## src/rtl/guess_input_ctrl.sv

```systemverilog
`default_nettype none
// ============================================================================
// Module      : guess_input_ctrl (with helper guess_input_ctrl_deb)
// Description : Button/switch front end of the guessing game. It produces
//               start/new-number pulses and a valid/ready guess, and it
//               counts the attempts in each round.
//               Define SW_DEBOUNCE_EN to debounce the switch groups as well.
// Revision    : 1.0 - initial release
// ============================================================================

module guess_input_ctrl_deb #(
    parameter int DEBOUNCE_CYCLES = 500000,
    parameter int WIDTH           = 1
) (
    input  logic             clk,
    input  logic             rst,
    input  logic [WIDTH-1:0] i_sync,
    output logic [WIDTH-1:0] o_stable
);
    localparam int c_CNT_W = (DEBOUNCE_CYCLES > 2) ? $clog2(DEBOUNCE_CYCLES) : 1;
    localparam logic [c_CNT_W-1:0] c_CNT_MAX = c_CNT_W'(DEBOUNCE_CYCLES - 1);

    logic [c_CNT_W-1:0] r_cnt;
    logic [WIDTH-1:0]   r_stable;

    // The whole group shares one counter. Any disagreement keeps it running.
    always_ff @(posedge clk) begin
        if (rst) begin
            r_cnt    <= '0;
            r_stable <= '0;
        end else if (i_sync == r_stable) begin
            r_cnt <= '0;
        end else if (r_cnt == c_CNT_MAX) begin
            r_stable <= i_sync;
            r_cnt    <= '0;
        end else begin
            r_cnt <= r_cnt + c_CNT_W'(1);
        end
    end

    assign o_stable = r_stable;
endmodule

module guess_input_ctrl #(
    parameter int DEBOUNCE_CYCLES = 500000,
    parameter int GUESS_W         = 8
) (
    input  logic               clk,
    input  logic               rst,
    input  logic               btnC,
    input  logic               btnU,
    input  logic [15:0]        sw,
    output logic               start_pulse,
    output logic               new_num_pulse,
    output logic               started,
    output logic [GUESS_W-1:0] guess_data,
    output logic               guess_valid,
    input  logic               guess_ready,
    output logic [7:0]         attempt_cnt
);
    localparam logic [1:0] c_ST_IDLE  = 2'd0;
    localparam logic [1:0] c_ST_ARMED = 2'd1;
    localparam logic [1:0] c_ST_HOLD  = 2'd2;

    logic [1:0]         r_btn_s1, r_btn_s2;
    logic [15:0]        r_sw_s1, r_sw_s2;
    logic [1:0]         w_btn_stable;
    logic [1:0]         r_btn_stable_d;
    logic [1:0]         r_rise;
    logic               w_sw_en;
    logic [GUESS_W-1:0] w_sw_guess;
    logic [1:0]         r_state;
    logic               r_started;
    logic               r_valid;
    logic [GUESS_W-1:0] r_data;
    logic [7:0]         r_attempt;
    logic               w_handshake;
    logic               w_new_num;

    // Bit 0 is btnC and bit 1 is btnU.
    always_ff @(posedge clk) begin
        if (rst) begin
            r_btn_s1       <= '0;
            r_btn_s2       <= '0;
            r_sw_s1        <= '0;
            r_sw_s2        <= '0;
            r_btn_stable_d <= '0;
            r_rise         <= '0;
        end else begin
            r_btn_s1       <= {btnU, btnC};
            r_btn_s2       <= r_btn_s1;
            r_sw_s1        <= sw;
            r_sw_s2        <= r_sw_s1;
            r_btn_stable_d <= w_btn_stable;
            r_rise         <= w_btn_stable & ~r_btn_stable_d;
        end
    end

    guess_input_ctrl_deb #(.DEBOUNCE_CYCLES(DEBOUNCE_CYCLES), .WIDTH(1)) u_deb_c (
        .clk(clk), .rst(rst), .i_sync(r_btn_s2[0]), .o_stable(w_btn_stable[0])
    );
    guess_input_ctrl_deb #(.DEBOUNCE_CYCLES(DEBOUNCE_CYCLES), .WIDTH(1)) u_deb_u (
        .clk(clk), .rst(rst), .i_sync(r_btn_s2[1]), .o_stable(w_btn_stable[1])
    );

`ifdef SW_DEBOUNCE_EN
    guess_input_ctrl_deb #(.DEBOUNCE_CYCLES(DEBOUNCE_CYCLES), .WIDTH(1)) u_deb_sw_en (
        .clk(clk), .rst(rst), .i_sync(r_sw_s2[0]), .o_stable(w_sw_en)
    );
    guess_input_ctrl_deb #(.DEBOUNCE_CYCLES(DEBOUNCE_CYCLES), .WIDTH(GUESS_W)) u_deb_sw_val (
        .clk(clk), .rst(rst), .i_sync(r_sw_s2[15:16-GUESS_W]), .o_stable(w_sw_guess)
    );
`else
    assign w_sw_en    = r_sw_s2[0];
    assign w_sw_guess = r_sw_s2[15:16-GUESS_W];
`endif

    generate
        if (GUESS_W < 15) begin : g_unused_sw
            logic w_unused_sw;
            assign w_unused_sw = ^r_sw_s2[15-GUESS_W:1];
        end
    endgenerate

    assign w_handshake = r_valid & guess_ready;
    assign w_new_num   = r_rise[1] & r_started;

    always_ff @(posedge clk) begin
        if (rst) begin
            r_state   <= c_ST_IDLE;
            r_started <= 1'b0;
            r_valid   <= 1'b0;
            r_data    <= '0;
        end else begin
            case (r_state)
                c_ST_IDLE: begin
                    if (r_rise[0]) begin
                        r_started <= 1'b1;
                        r_state   <= c_ST_ARMED;
                    end
                end
                c_ST_ARMED: begin
                    if (r_rise[0] && w_sw_en) begin
                        r_data  <= w_sw_guess;
                        r_valid <= 1'b1;
                        r_state <= c_ST_HOLD;
                    end
                end
                c_ST_HOLD: begin
                    // Presses made while a guess is pending are dropped.
                    if (w_handshake) begin
                        r_valid <= 1'b0;
                        r_state <= c_ST_ARMED;
                    end
                end
                default: r_state <= c_ST_IDLE;
            endcase
        end
    end

    // A new number clears the count even if a handshake lands on the same cycle.
    always_ff @(posedge clk) begin
        if (rst) begin
            r_attempt <= '0;
        end else if (w_new_num) begin
            r_attempt <= '0;
        end else if (w_handshake && (r_attempt != 8'hFF)) begin
            r_attempt <= r_attempt + 8'd1;
        end
    end

    assign start_pulse   = r_rise[0] & (r_state == c_ST_IDLE);
    assign new_num_pulse = w_new_num;
    assign started       = r_started;
    assign guess_data    = r_data;
    assign guess_valid   = r_valid;
    assign attempt_cnt   = r_attempt;
endmodule

`default_nettype wire

```

## config.mk

```make
export PLATFORM = asap7
export DESIGN_NAME = guess_input_ctrl
export DESIGN_NICKNAME = d
export VERILOG_FILES = /design/src/rtl/guess_input_ctrl.sv
export SDC_FILE = /design/constraint.sdc
export NUM_CORES = 1
export LEC_CHECK = 0
export BUFFER_PORTS_ARGS = -buffer_cell BUFx4_ASAP7_75t_R
export CELL_PAD_IN_SITES_DETAIL_PLACEMENT = 2
export CELL_PAD_IN_SITES_GLOBAL_PLACEMENT = 2
export CORE_MARGIN = 1
export CORE_UTILIZATION = 40
export CORNER = BC
export CTS_CLUSTER_DIAMETER = 40
export DETAILED_ROUTE_END_ITERATION = 6
export HOLD_SLACK_MARGIN = 5.0
export PLACE_DENSITY_LB_ADDON = 0.15
export SYNTH_ARGS = -nofsm -noshare
export SYNTH_HDL_FRONTEND = slang
export SYNTH_HIERARCHICAL = 1
export SYNTH_MINIMUM_KEEP_SIZE = 0
export SYNTH_SLANG_ARGS = --single-unit
```

## constraint.sdc

```tcl
# times in ps, capacitances in fF
create_clock -name clk -period 270 [get_ports clk]
set_clock_uncertainty 5 [all_clocks]
set_input_delay 27 -clock clk [delete_from_list [all_inputs] [get_ports clk]]
set_output_delay 27 -clock clk [all_outputs]
set_load 2 [all_outputs]
```

==> summary.md, run 1 <==
| Metric | Value |
|---|---|
| Clk Latency, worst-skew pair | 50 ps |
| Setup TNS | 0 ps |
| DRT Pass-1 Iters | 2 |
| Nets@finish | 434 |
| Slew Limit Fails | 0 |
| Worst-path cell chain | OR5x1, OR5x1, OA31x2, OA211x2 |
| Die area | 175.2 um^2 |
| CP Launch Point | u_deb_u/r_cnt[0] |
| Vias per cell | 6.198 |
| H-Tree Depth | 3 |
| Fin area | 59.50 um^2 |
| Asr flop ratio synth | 0 |
| Hold Path Class | input port to flip-flop |
| DPL Wire Length | 546.8 um |
| Seq/Total Area, Yosys | 0.4967 |
| Congestion Overflow GR | 0 |
| Setup crit end kind | flip-flop |
| Synth warn | 34 |
| Net Sw Power | 0.0002077 W |
| Share of layout cells above drive strength 1 | 0.4019 |
| Syn nets | 376 |
| GRT Total Usage | 0.06061 |
| ANT cells | 0 |
| Sequential Power Share | 0.562 |
| Crit path largest cell delay | 50 ps |
| R2R setup slack | 55 ps |
| Worst path depth | 4 |
| Total routed wirelength | 796 um |
| Worst path bufs/invs | 0 |
| DRC viols | 0 |
| CP max FO | 18 |
| Clk pwr share | 0.403 |
| Chip Height | 13.24 um |
| Top cell by count, worst path | OR5x1 |
| Max IR drop VDD | 5.520 mV |
| Placed instance area | 55.17 um^2 |
| Num rows | 41 |
| Initial Utilization | 0.4080 |
| Worst Path Arrival | 258 ps |
| CTS Buf Count | 9 |
| CTS tree | done |
| Gate power share | 0.036 |
| Average wire per standard cell | 1.592 um |
| Synth cell types | 26 |
| Critical Path Sink | u_deb_u/r_cnt[17] |
| Max-slew headroom | 0.6693 |
| Family with the most delay on the worst path | simple AND/OR/NAND/NOR gates |
| Antenna Violating Nets Remaining | 0 |
| Largest net degree at the start of global routing | 25 |
| Synthesized flop and latch total | 86 |
| P_int | 0.0006539 W |
| PnR worst setup slack | 55.15 ps |
| Buffers on Ports | 33 |
| Clock-pin slew on the worst setup and hold paths | 22 ps |
| Fin util | 0.4809 |
| Initial DRC Count | 24 |
| Worst R2R End | u_deb_u/r_cnt[17] |
| Width of the die | 13.24 um |
| Status | finished, final reports clean |
| Syn avg cell area | 0.1422 um^2 |
| Static leakage | 37.34 nW |
| Final Hold Viols | 0 |
| Measured slew at the worst slew-check pin | 105.8 ps |
| Top_reg_cell synth | DFFHQNx1 |
| Power per cell area | 14480 nW/um^2 |
| Place WS | 50.64 ps |
| Setup Crit Path Kind | flip-flop to flip-flop |
| Vias in the first global route | 3236 |
| Synthesized instance count | 355 |
| Via Count | 3099 |
| Clk sinks | 86 |
| Crit path time final | 214.9 ps |
| Commonest non-fill, non-tap cells in the layout | DFFHQNx1 (86), BUFx4 (42), INVx1 (38) |
| RSZ-0062 raised after global routing | no |
| Maximum clock path buffer count | 2 |
| Finish-stage setup viols | 0 |
| Most common cell after layout, fill and taps aside | DFFHQNx1 |
| Sw frac | 0.2411 |
| First-pass GRT wire length | 1386 um |
| # IOs | 41 |
| Worst EP required | 313 ps |
| Max-Cap Viols | 0 |
| Area growth, synth to finish | 17.84% |
| Core box area | 123.7 um^2 |
| CTS root buffer | BUFx4 |
| R2r worst-path depth | 4 |
| Max Fclk | 4654 MHz |
| CP max-delay cell | DFFHQNx1 |
| Post-synthesis instance area | 50.49 um^2 |
| Placer Congestion | 0.4767 |
| Final critical-path share of the clock period | 0.7957 |
| Startpoint types | flip-flop |
| Reg2reg start | u_deb_u/r_cnt[0] |
[state kept, by name (all words and copies together), names as in the netlist]
signal	flops
r_btn_s1	2
guess_valid	1
u_deb_u/o_stable	1
started	1
r_btn_stable_d	2
u_deb_c/o_stable	1
u_deb_c/r_cnt	19
r_state	2
r_sw_s2	9
r_sw_s1	9
guess_data	8
attempt_cnt	8
r_btn_s2	2
u_deb_u/r_cnt	19
r_rise	2
[tightest hold or removal path, cell delays in order]
cell	delay (ps)
BUFx2	10
BUFx4	17
BUFx2	12
AND2x2	12
[metal layers]
metal  track usage  wire length [um]  up-vias
M7               0                 0        -
M6               0                 0        0
M5         0.03124                32        0
M4         0.01732                22       32
M3          0.1216               387       68
M2          0.1277               353     1682
M1               -                 -     1317
[stage by stage]
step	total power, W	hold WS, ps	cells
CTS	0.0008708	9.169	500
finish	0.0008617	11.05	500
global placement	0.0005261	27.26	458
detailed placement	0.0005264	27.48	458
floorplan	0.0005187	24.15	355
global route	0.0008877	6.868	500
[power groups by stage]
stage                     Sequential [W]  Clock (W)  Combinational (W)
after floorplan                 0.000503          0          0.0000155
after global placement          0.000503          0          0.0000228
after detailed placement        0.000503          0          0.0000229
after CTS                       0.000484   0.000356          0.0000312
after global routing            0.000484   0.000371          0.0000326
final                           0.000484   0.000347          0.0000309
[synth_stat cells, types with 6 or more instances]
cell | instances | area share
NAND2x1 | 23 | 0.040
OR4x1 | 6 | 0.012
OA211x2 | 25 | 0.058
OR3x1 | 14 | 0.024
XOR2x2 | 6 | 0.019
NOR2x1 | 18 | 0.031
INVx1 | 38 | 0.033
OAI21x1 | 24 | 0.055
OR5x1 | 11 | 0.025
AND2x2 | 25 | 0.043
DFFHQNx1 | 86 | 0.50
OR2x2 | 11 | 0.019
BUFx3 | 7 | 0.012
BUFx2 | 6 | 0.0087
AND3x1 | 24 | 0.042
[cell type report]
class,instances,area (um^2)
Tap cell,82,2.391
Inverter,38,1.662
Clock buffer,11,1.473
Fill cell,782,64.24
Sequential cell,86,25.08
Multi-Input combinational cell,215,22.26
Clock inverter,5,0.9623
Timing Repair Buffer,63,5.672
[worst min path at each step]
stage,from,end,depth (start not counted)
6_report,sw[13],r_sw_s1[13],4
5_1_grt,sw[12],r_sw_s1[12],4
4_1_cts,sw[8],r_sw_s1[8],4
3_5_place_dp,r_btn_stable_d[1],r_rise[1],1
3_3_place_gp,r_btn_stable_d[0],r_rise[0],1
2_1_floorplan,btnC,r_btn_s1[0],1
[kinds of logic (layout without fill, tap and decap cells)]
family,after synthesis,after routing,synth area share
buf+inv,54,117,0.06237
flops,86,86,0.4967
xor+xnor,10,10,0.03176
compound gates,58,58,0.1354
simple gates,147,147,0.2738
[repair_timing]
| action | in CTS | in global routing |
|---|---|---|
| gates resized for setup | 0 | 0 |
| hold endpoints to repair | 25 | 0 |
| hold buffers | 26 | 0 |
| setup endpoints to repair | 0 | 0 |
| setup buffers | 0 | 0 |
No activity file was read; power rests on OpenSTA's default activity.
==> inputs of run 2 (changes only) <==
==> constraint.sdc (replaced) <==
# times in ps, capacitances in fF
create_clock -name clk -period 223 [get_ports clk]
set_clock_uncertainty 5 [all_clocks]
set_input_delay 22.3 -clock clk [delete_from_list [all_inputs] [get_ports clk]]
set_output_delay 22.3 -clock clk [all_outputs]
set_load 2 [all_outputs]
==> run 2 against run 1 <==
Against the previous run: power is 13% higher; final cell count grew 2.2%; largest power group unchanged; critical path depth is 1 higher; sequential share of layout area shrank 0.093 points.
==> summary.md, run 2 (synthesized netlist as in run 1, its figures left out) <==
| Metric | Value |
|---|---|
| Startpoint types | flip-flop |
| DR WL M4 | 26 um |
| Final Hold Viols | 0 |
| Clock-pin slew on the worst setup and hold paths | 21 ps |
| Final critical-path share of the clock period | 0.9360 |
| Worst path bufs/invs | 1 |
| Share of layout cells above drive strength 1 | 0.4172 |
| Placer Congestion | 0.4986 |
| Maximum clock path buffer count | 2 |
| Die area | 175.2 um^2 |
| Antenna Violating Nets Remaining | 0 |
| Total routed wirelength | 829 um |
| Reg2reg start | u_deb_u/r_cnt[0] |
| DPL Wire Length | 569.8 um |
| H-Tree Depth | 3 |
| Largest registers | u_deb_c/r_cnt x19, u_deb_u/r_cnt x19 |
| Sw frac | 0.2484 |
| Congestion Overflow GR | 0 |
| Slew Limit Fails | 0 |
| Initial DRC Count | 54 |
| CP max FO | 14 |
| Width of the die | 13.24 um |
| Hold Slack | 7.795 ps |
| Worst EP required | 266 ps |
| Nets@finish | 445 |
| ANT cells | 0 |
| # hold bufs at CTS | 25 |
| Family with the most delay on the worst path | simple AND/OR/NAND/NOR gates |
| GRT Total Usage | 0.06063 |
| Finish-stage setup viols | 0 |
| CTS Buf Count | 9 |
| Min-delay src | btnU |
| Chip Height | 13.24 um |
| Hold Path End | r_btn_s1[1] |
| CTS root buffer | BUFx4 |
| M3 wire len | 405 um |
| Setup Crit Path Kind | flip-flop to flip-flop |
| R2r worst-path depth | 5 |
| CP Launch Point | u_deb_u/r_cnt[0] |
| Fin area | 59.63 um^2 |
| R2R setup slack | 14 ps |
| Area growth, synth to finish | 18.10% |
| Worst R2R End | u_deb_u/r_cnt[11] |
| Max IR drop VDD | 7.856 mV |
| Crit path largest cell delay | 50 ps |
| Place WS | 11.45 ps |
| Top cell by count, worst path | OR5x1 |
| Clk pwr share | 0.354 |
| Post-cts sizing count | 0 |
| Worst hold stages | 4 |
| Gate power share | 0.042 |
| Sequential Power Share | 0.604 |
| Worst-path cell chain | OR5x1, OR5x1, OA31x2, BUFx3, AND2x2 |
| Max Fclk | 4791 MHz |
| DRT Pass-1 Iters | 4 |
| First-pass GRT wire length | 1408 um |
| Average wire per standard cell | 1.622 um |
| Worst Path Arrival | 252 ps |
| PnR Total Power | 0.0009703 W |
| Max-Cap Viols | 0 |
| # IOs | 41 |
| Status | finished, final reports clean |
| Max-slew headroom | 0.8394 |
| Net Sw Power | 0.0002411 W |
| Most common cell after layout, fill and taps aside | DFFHQNx1 |
| CP max-delay cell | DFFHQNx1 |
| Largest net degree at the start of global routing | 17 |
| Buffers on Ports | 33 |
| RSZ-0062 raised after global routing | no |
| Clk sinks | 86 |
| Static leakage | 38.15 nW |
| Power per cell area | 16270 nW/um^2 |
| Number of post-CTS setup repair buffers | 0 |
| P_int | 0.0007292 W |
| WL M2 | 373 um |
| Via Count | 3135 |
| Clk Latency, worst-skew pair | 48 ps |
| Placed instance area | 56.10 um^2 |
| Hold Path Class | input port to flip-flop |
| Top layer in use | M5 |
| PnR worst setup slack | 14.27 ps |
| # fillers | 809 |
| Setup crit end kind | flip-flop |
| Initial Utilization | 0.4080 |
| Vias per cell | 6.135 |
| Num rows | 41 |
| Setup TNS | 0 ps |
| Core box area | 123.7 um^2 |
| Crit path time final | 208.7 ps |
| Commonest non-fill, non-tap cells in the layout | DFFHQNx1 (86), BUFx4 (42), INVx1 (38) |
| Vias in the first global route | 3213 |
| DRC viols | 0 |
| Measured slew at the worst slew-check pin | 51.39 ps |
| CTS tree | done |
run 2: worst register-to-register path, stage by stage, from the launching register on:
cell and delay [ps]:
DFFHQNx1 50, OR5x1 38, OR5x1 43, OA31x2 33
BUFx3 25, AND2x2 16
run 2: area by class of cell:
type	count	area [um^2]	share of cell area
clock inverter	6	0.5686	0.009535
timing repair buffer	74	6.678	0.1120
clock buffer	10	0.9914	0.01663
sequential	86	25.08	0.4205
inverter	38	1.662	0.02787
multi-input combinational	215	22.26	0.3734
tap	82	2.391	0.04010
run 2: stage by stage:
stage                 util  std cells
floorplan                -        355
global placement    0.4534        468
detailed placement  0.4534        468
CTS                 0.4807        509
global route        0.4819        511
finish              0.4819        511
run 2: metal layers:
| layer | up-vias | track usage |
|---|---|---|
| M7 | - | 0 |
| M6 | 0 | 0 |
| M5 | 0 | 0.02051 |
| M4 | 26 | 0.02181 |
| M3 | 59 | 0.1185 |
| M2 | 1711 | 0.1369 |
| M1 | 1339 | - |
run 2: how the worst max path moves through the flow:
stage | depth (start not counted) | to
after floorplan | 5 | u_deb_c/o_stable
after global placement | 4 | u_deb_u/r_cnt[17]
after detailed placement | 4 | u_deb_u/r_cnt[14]
after CTS | 5 | u_deb_u/r_cnt[11]
after global routing | 5 | u_deb_u/r_cnt[11]
final | 5 | u_deb_u/r_cnt[11]
run 2: power by group through the flow:
| stage | logic [W] | clock network, W | registers (W) |
|---|---|---|---|
| 2_1_floorplan | 0.0000187 | 0 | 0.000609 |
| 3_3_place_gp | 0.0000299 | 0 | 0.000609 |
| 3_5_place_dp | 0.0000301 | 0 | 0.000609 |
| 4_1_cts | 0.0000398 | 0.000352 | 0.000586 |
| 5_1_grt | 0.0000427 | 0.000371 | 0.000586 |
| 6_report | 0.0000406 | 0.000344 | 0.000586 |
==> inputs of run 3 (changes only) <==
--- a/config.mk
+++ b/config.mk
@@ -6,10 +6,8 @@
 export NUM_CORES = 1
 export LEC_CHECK = 0
 export BUFFER_PORTS_ARGS = -buffer_cell BUFx4_ASAP7_75t_R
-export CELL_PAD_IN_SITES_DETAIL_PLACEMENT = 2
-export CELL_PAD_IN_SITES_GLOBAL_PLACEMENT = 2
 export CORE_MARGIN = 1
-export CORE_UTILIZATION = 40
+export CORE_UTILIZATION = 58
 export CORNER = BC
 export CTS_CLUSTER_DIAMETER = 40
 export DETAILED_ROUTE_END_ITERATION = 6
==> run 3 against run 2 <==
Against the previous run: first-iteration DRC count down 26%; final cell count down 1.6%; count of clock-buffer cells in the layout up 1; non-clock buffer count up 6.
==> summary.md, run 3 (synthesized netlist as in run 1, its figures left out) <==
| Metric | Value |
|---|---|
| GRT Total Usage | 0.07422 |
| Number of post-CTS setup repair buffers | 0 |
| Width of the die | 11.33 um |
| Place WS | 17.90 ps |
| Largest registers | u_deb_c/r_cnt x19, u_deb_u/r_cnt x19 |
| Setup crit end kind | flip-flop |
| Max IR drop VDD | 7.069 mV |
| Num rows | 34 |
| Setup TNS | 0 ps |
| Max Fclk | 4764 MHz |
| Static leakage | 38.34 nW |
| Commonest non-fill, non-tap cells in the layout | DFFHQNx1 (86), BUFx2 (45), INVx1 (38) |
| Initial DRC Count | 40 |
| DRC viols | 0 |
| Min-delay src | guess_ready |
| Average wire per standard cell | 1.423 um |
| DR WL M4 | 39 um |
| Status | finished, final reports clean |
| H-Tree Depth | 3 |
| Reg2reg start | u_deb_u/r_cnt[2] |
| Final critical-path share of the clock period | 0.9412 |
| Worst-path cell chain | OR5x1, BUFx3, OR3x1, BUFx3, OAI21x1, OA211x2 |
| Initial Utilization | 0.5922 |
| Clock-pin slew on the worst setup and hold paths | 34 ps |
| Placer Congestion | 0.5175 |
| Max-Cap Viols | 0 |
| PnR worst setup slack | 13.11 ps |
| First-pass GRT wire length | 1250 um |
| Clk sinks | 86 |
| Chip Height | 11.33 um |
| Buffers on Ports | 33 |
| Setup Crit Path Kind | flip-flop to flip-flop |
| Fin util | 0.7059 |
| Worst path bufs/invs | 2 |
| Largest net degree at the start of global routing | 17 |
| Via Count | 3166 |
| Vias per cell | 6.294 |
| Area growth, synth to finish | 19.20% |
| Maximum clock path buffer count | 2 |
| # hold bufs at CTS | 32 |
| # IOs | 41 |
| Crit path largest cell delay | 49 ps |
| Congestion Overflow GR | 0 |
| Measured slew at the worst slew-check pin | 94.35 ps |
| CTS Buf Count | 9 |
| Core box area | 85.26 um^2 |
| CP Launch Point | u_deb_u/r_cnt[2] |
| Share of layout cells above drive strength 1 | 0.4253 |
| CP max FO | 14 |
| DPL Wire Length | 483.8 um |
| Finish-stage setup viols | 0 |
| Final Hold Viols | 0 |
| Vias in the first global route | 3082 |
| Max-slew headroom | 0.7052 |
| Post-cts sizing count | 0 |
| Clk Latency, worst-skew pair | 50 ps |
| Slew Limit Fails | 0 |
| Worst Path Arrival | 245 ps |
| Power per cell area | 16740 nW/um^2 |
| Placed instance area | 55.37 um^2 |
| Total routed wirelength | 716 um |
| CP max-delay cell | DFFHQNx1 |
| RSZ-0062 raised after global routing | no |
| Startpoint types | flip-flop |
| Hold Path Class | input port to flip-flop |
| Most common cell after layout, fill and taps aside | DFFHQNx1 |
| Family with the most delay on the worst path | simple AND/OR/NAND/NOR gates |
| Top cell by count, worst path | BUFx3 |
| Nets@finish | 451 |
| CTS tree | done |
| Crit path time final | 209.9 ps |
| Fin area | 60.19 um^2 |
| M3 wire len | 346 um |
| Antenna Violating Nets Remaining | 0 |
| DRT Pass-1 Iters | 2 |
| Die area | 128.4 um^2 |
| ANT cells | 0 |
| Worst EP required | 258 ps |
| CTS root buffer | BUFx2 |
| WL M2 | 303 um |
==> run 3: cell types whose count changed in the layout (fill, tap and decap cells not counted), sizes merged <==
cell	delta
CKINVDC	+2
INV	-3
BUF	+7
==> run 3: final timing paths <==
path,to,slack [ps],depth (start not counted)
worst max register to register,u_deb_u/r_cnt[15],13,6
worst min register to register,r_btn_s2[0],26,1
worst max-delay path,u_deb_u/r_cnt[15],13,6
worst min-delay path,attempt_cnt[0],9,4
==> run 3: cell type report <==
class / instances / area (um^2)
Inverter: 38 / 1.662
Clock inverter: 5 / 0.9769
Multi-Input combinational cell: 215 / 22.26
Timing Repair Buffer: 80 / 7.013
Sequential cell: 86 / 25.08
Fill cell: 445 / 25.08
Clock buffer: 11 / 1.210
Tap cell: 68 / 1.983
==> run 3: power breakdown <==
group          leakage (nW)  switching (W)  internal [W]
registers              14.1     0.00000326      0.000584
logic                  22.8      0.0000171     0.0000262
clock network          1.39       0.000229      0.000148
total                  38.3       0.000250      0.000758
==> run 3: metrics by stage <==
| step | std cells | total power [W] | hold slack, ps |
|---|---|---|---|
| floorplan | 355 | 0.0006280 | 19.45 |
| global placement | 451 | 0.0006380 | 27.30 |
| detailed placement | 451 | 0.0006382 | 27.82 |
| CTS | 499 | 0.001009 | 5.284 |
| global route | 503 | 0.001032 | 6.237 |
| finish | 503 | 0.001007 | 8.568 |
==> run 3: metal layers <==
layer	global-route usage	share of wire
M7	0	0
M4	0.01960	0.054
M3	0.1486	0.48
M2	0.1629	0.42
M6	0	0
M5	0.03198	0.036
==> run 3: worst min-delay path, cell delays in order <==
cell	delay, ps
BUFx2	10
BUFx4	19
AO21x1	14
AND3x1	11
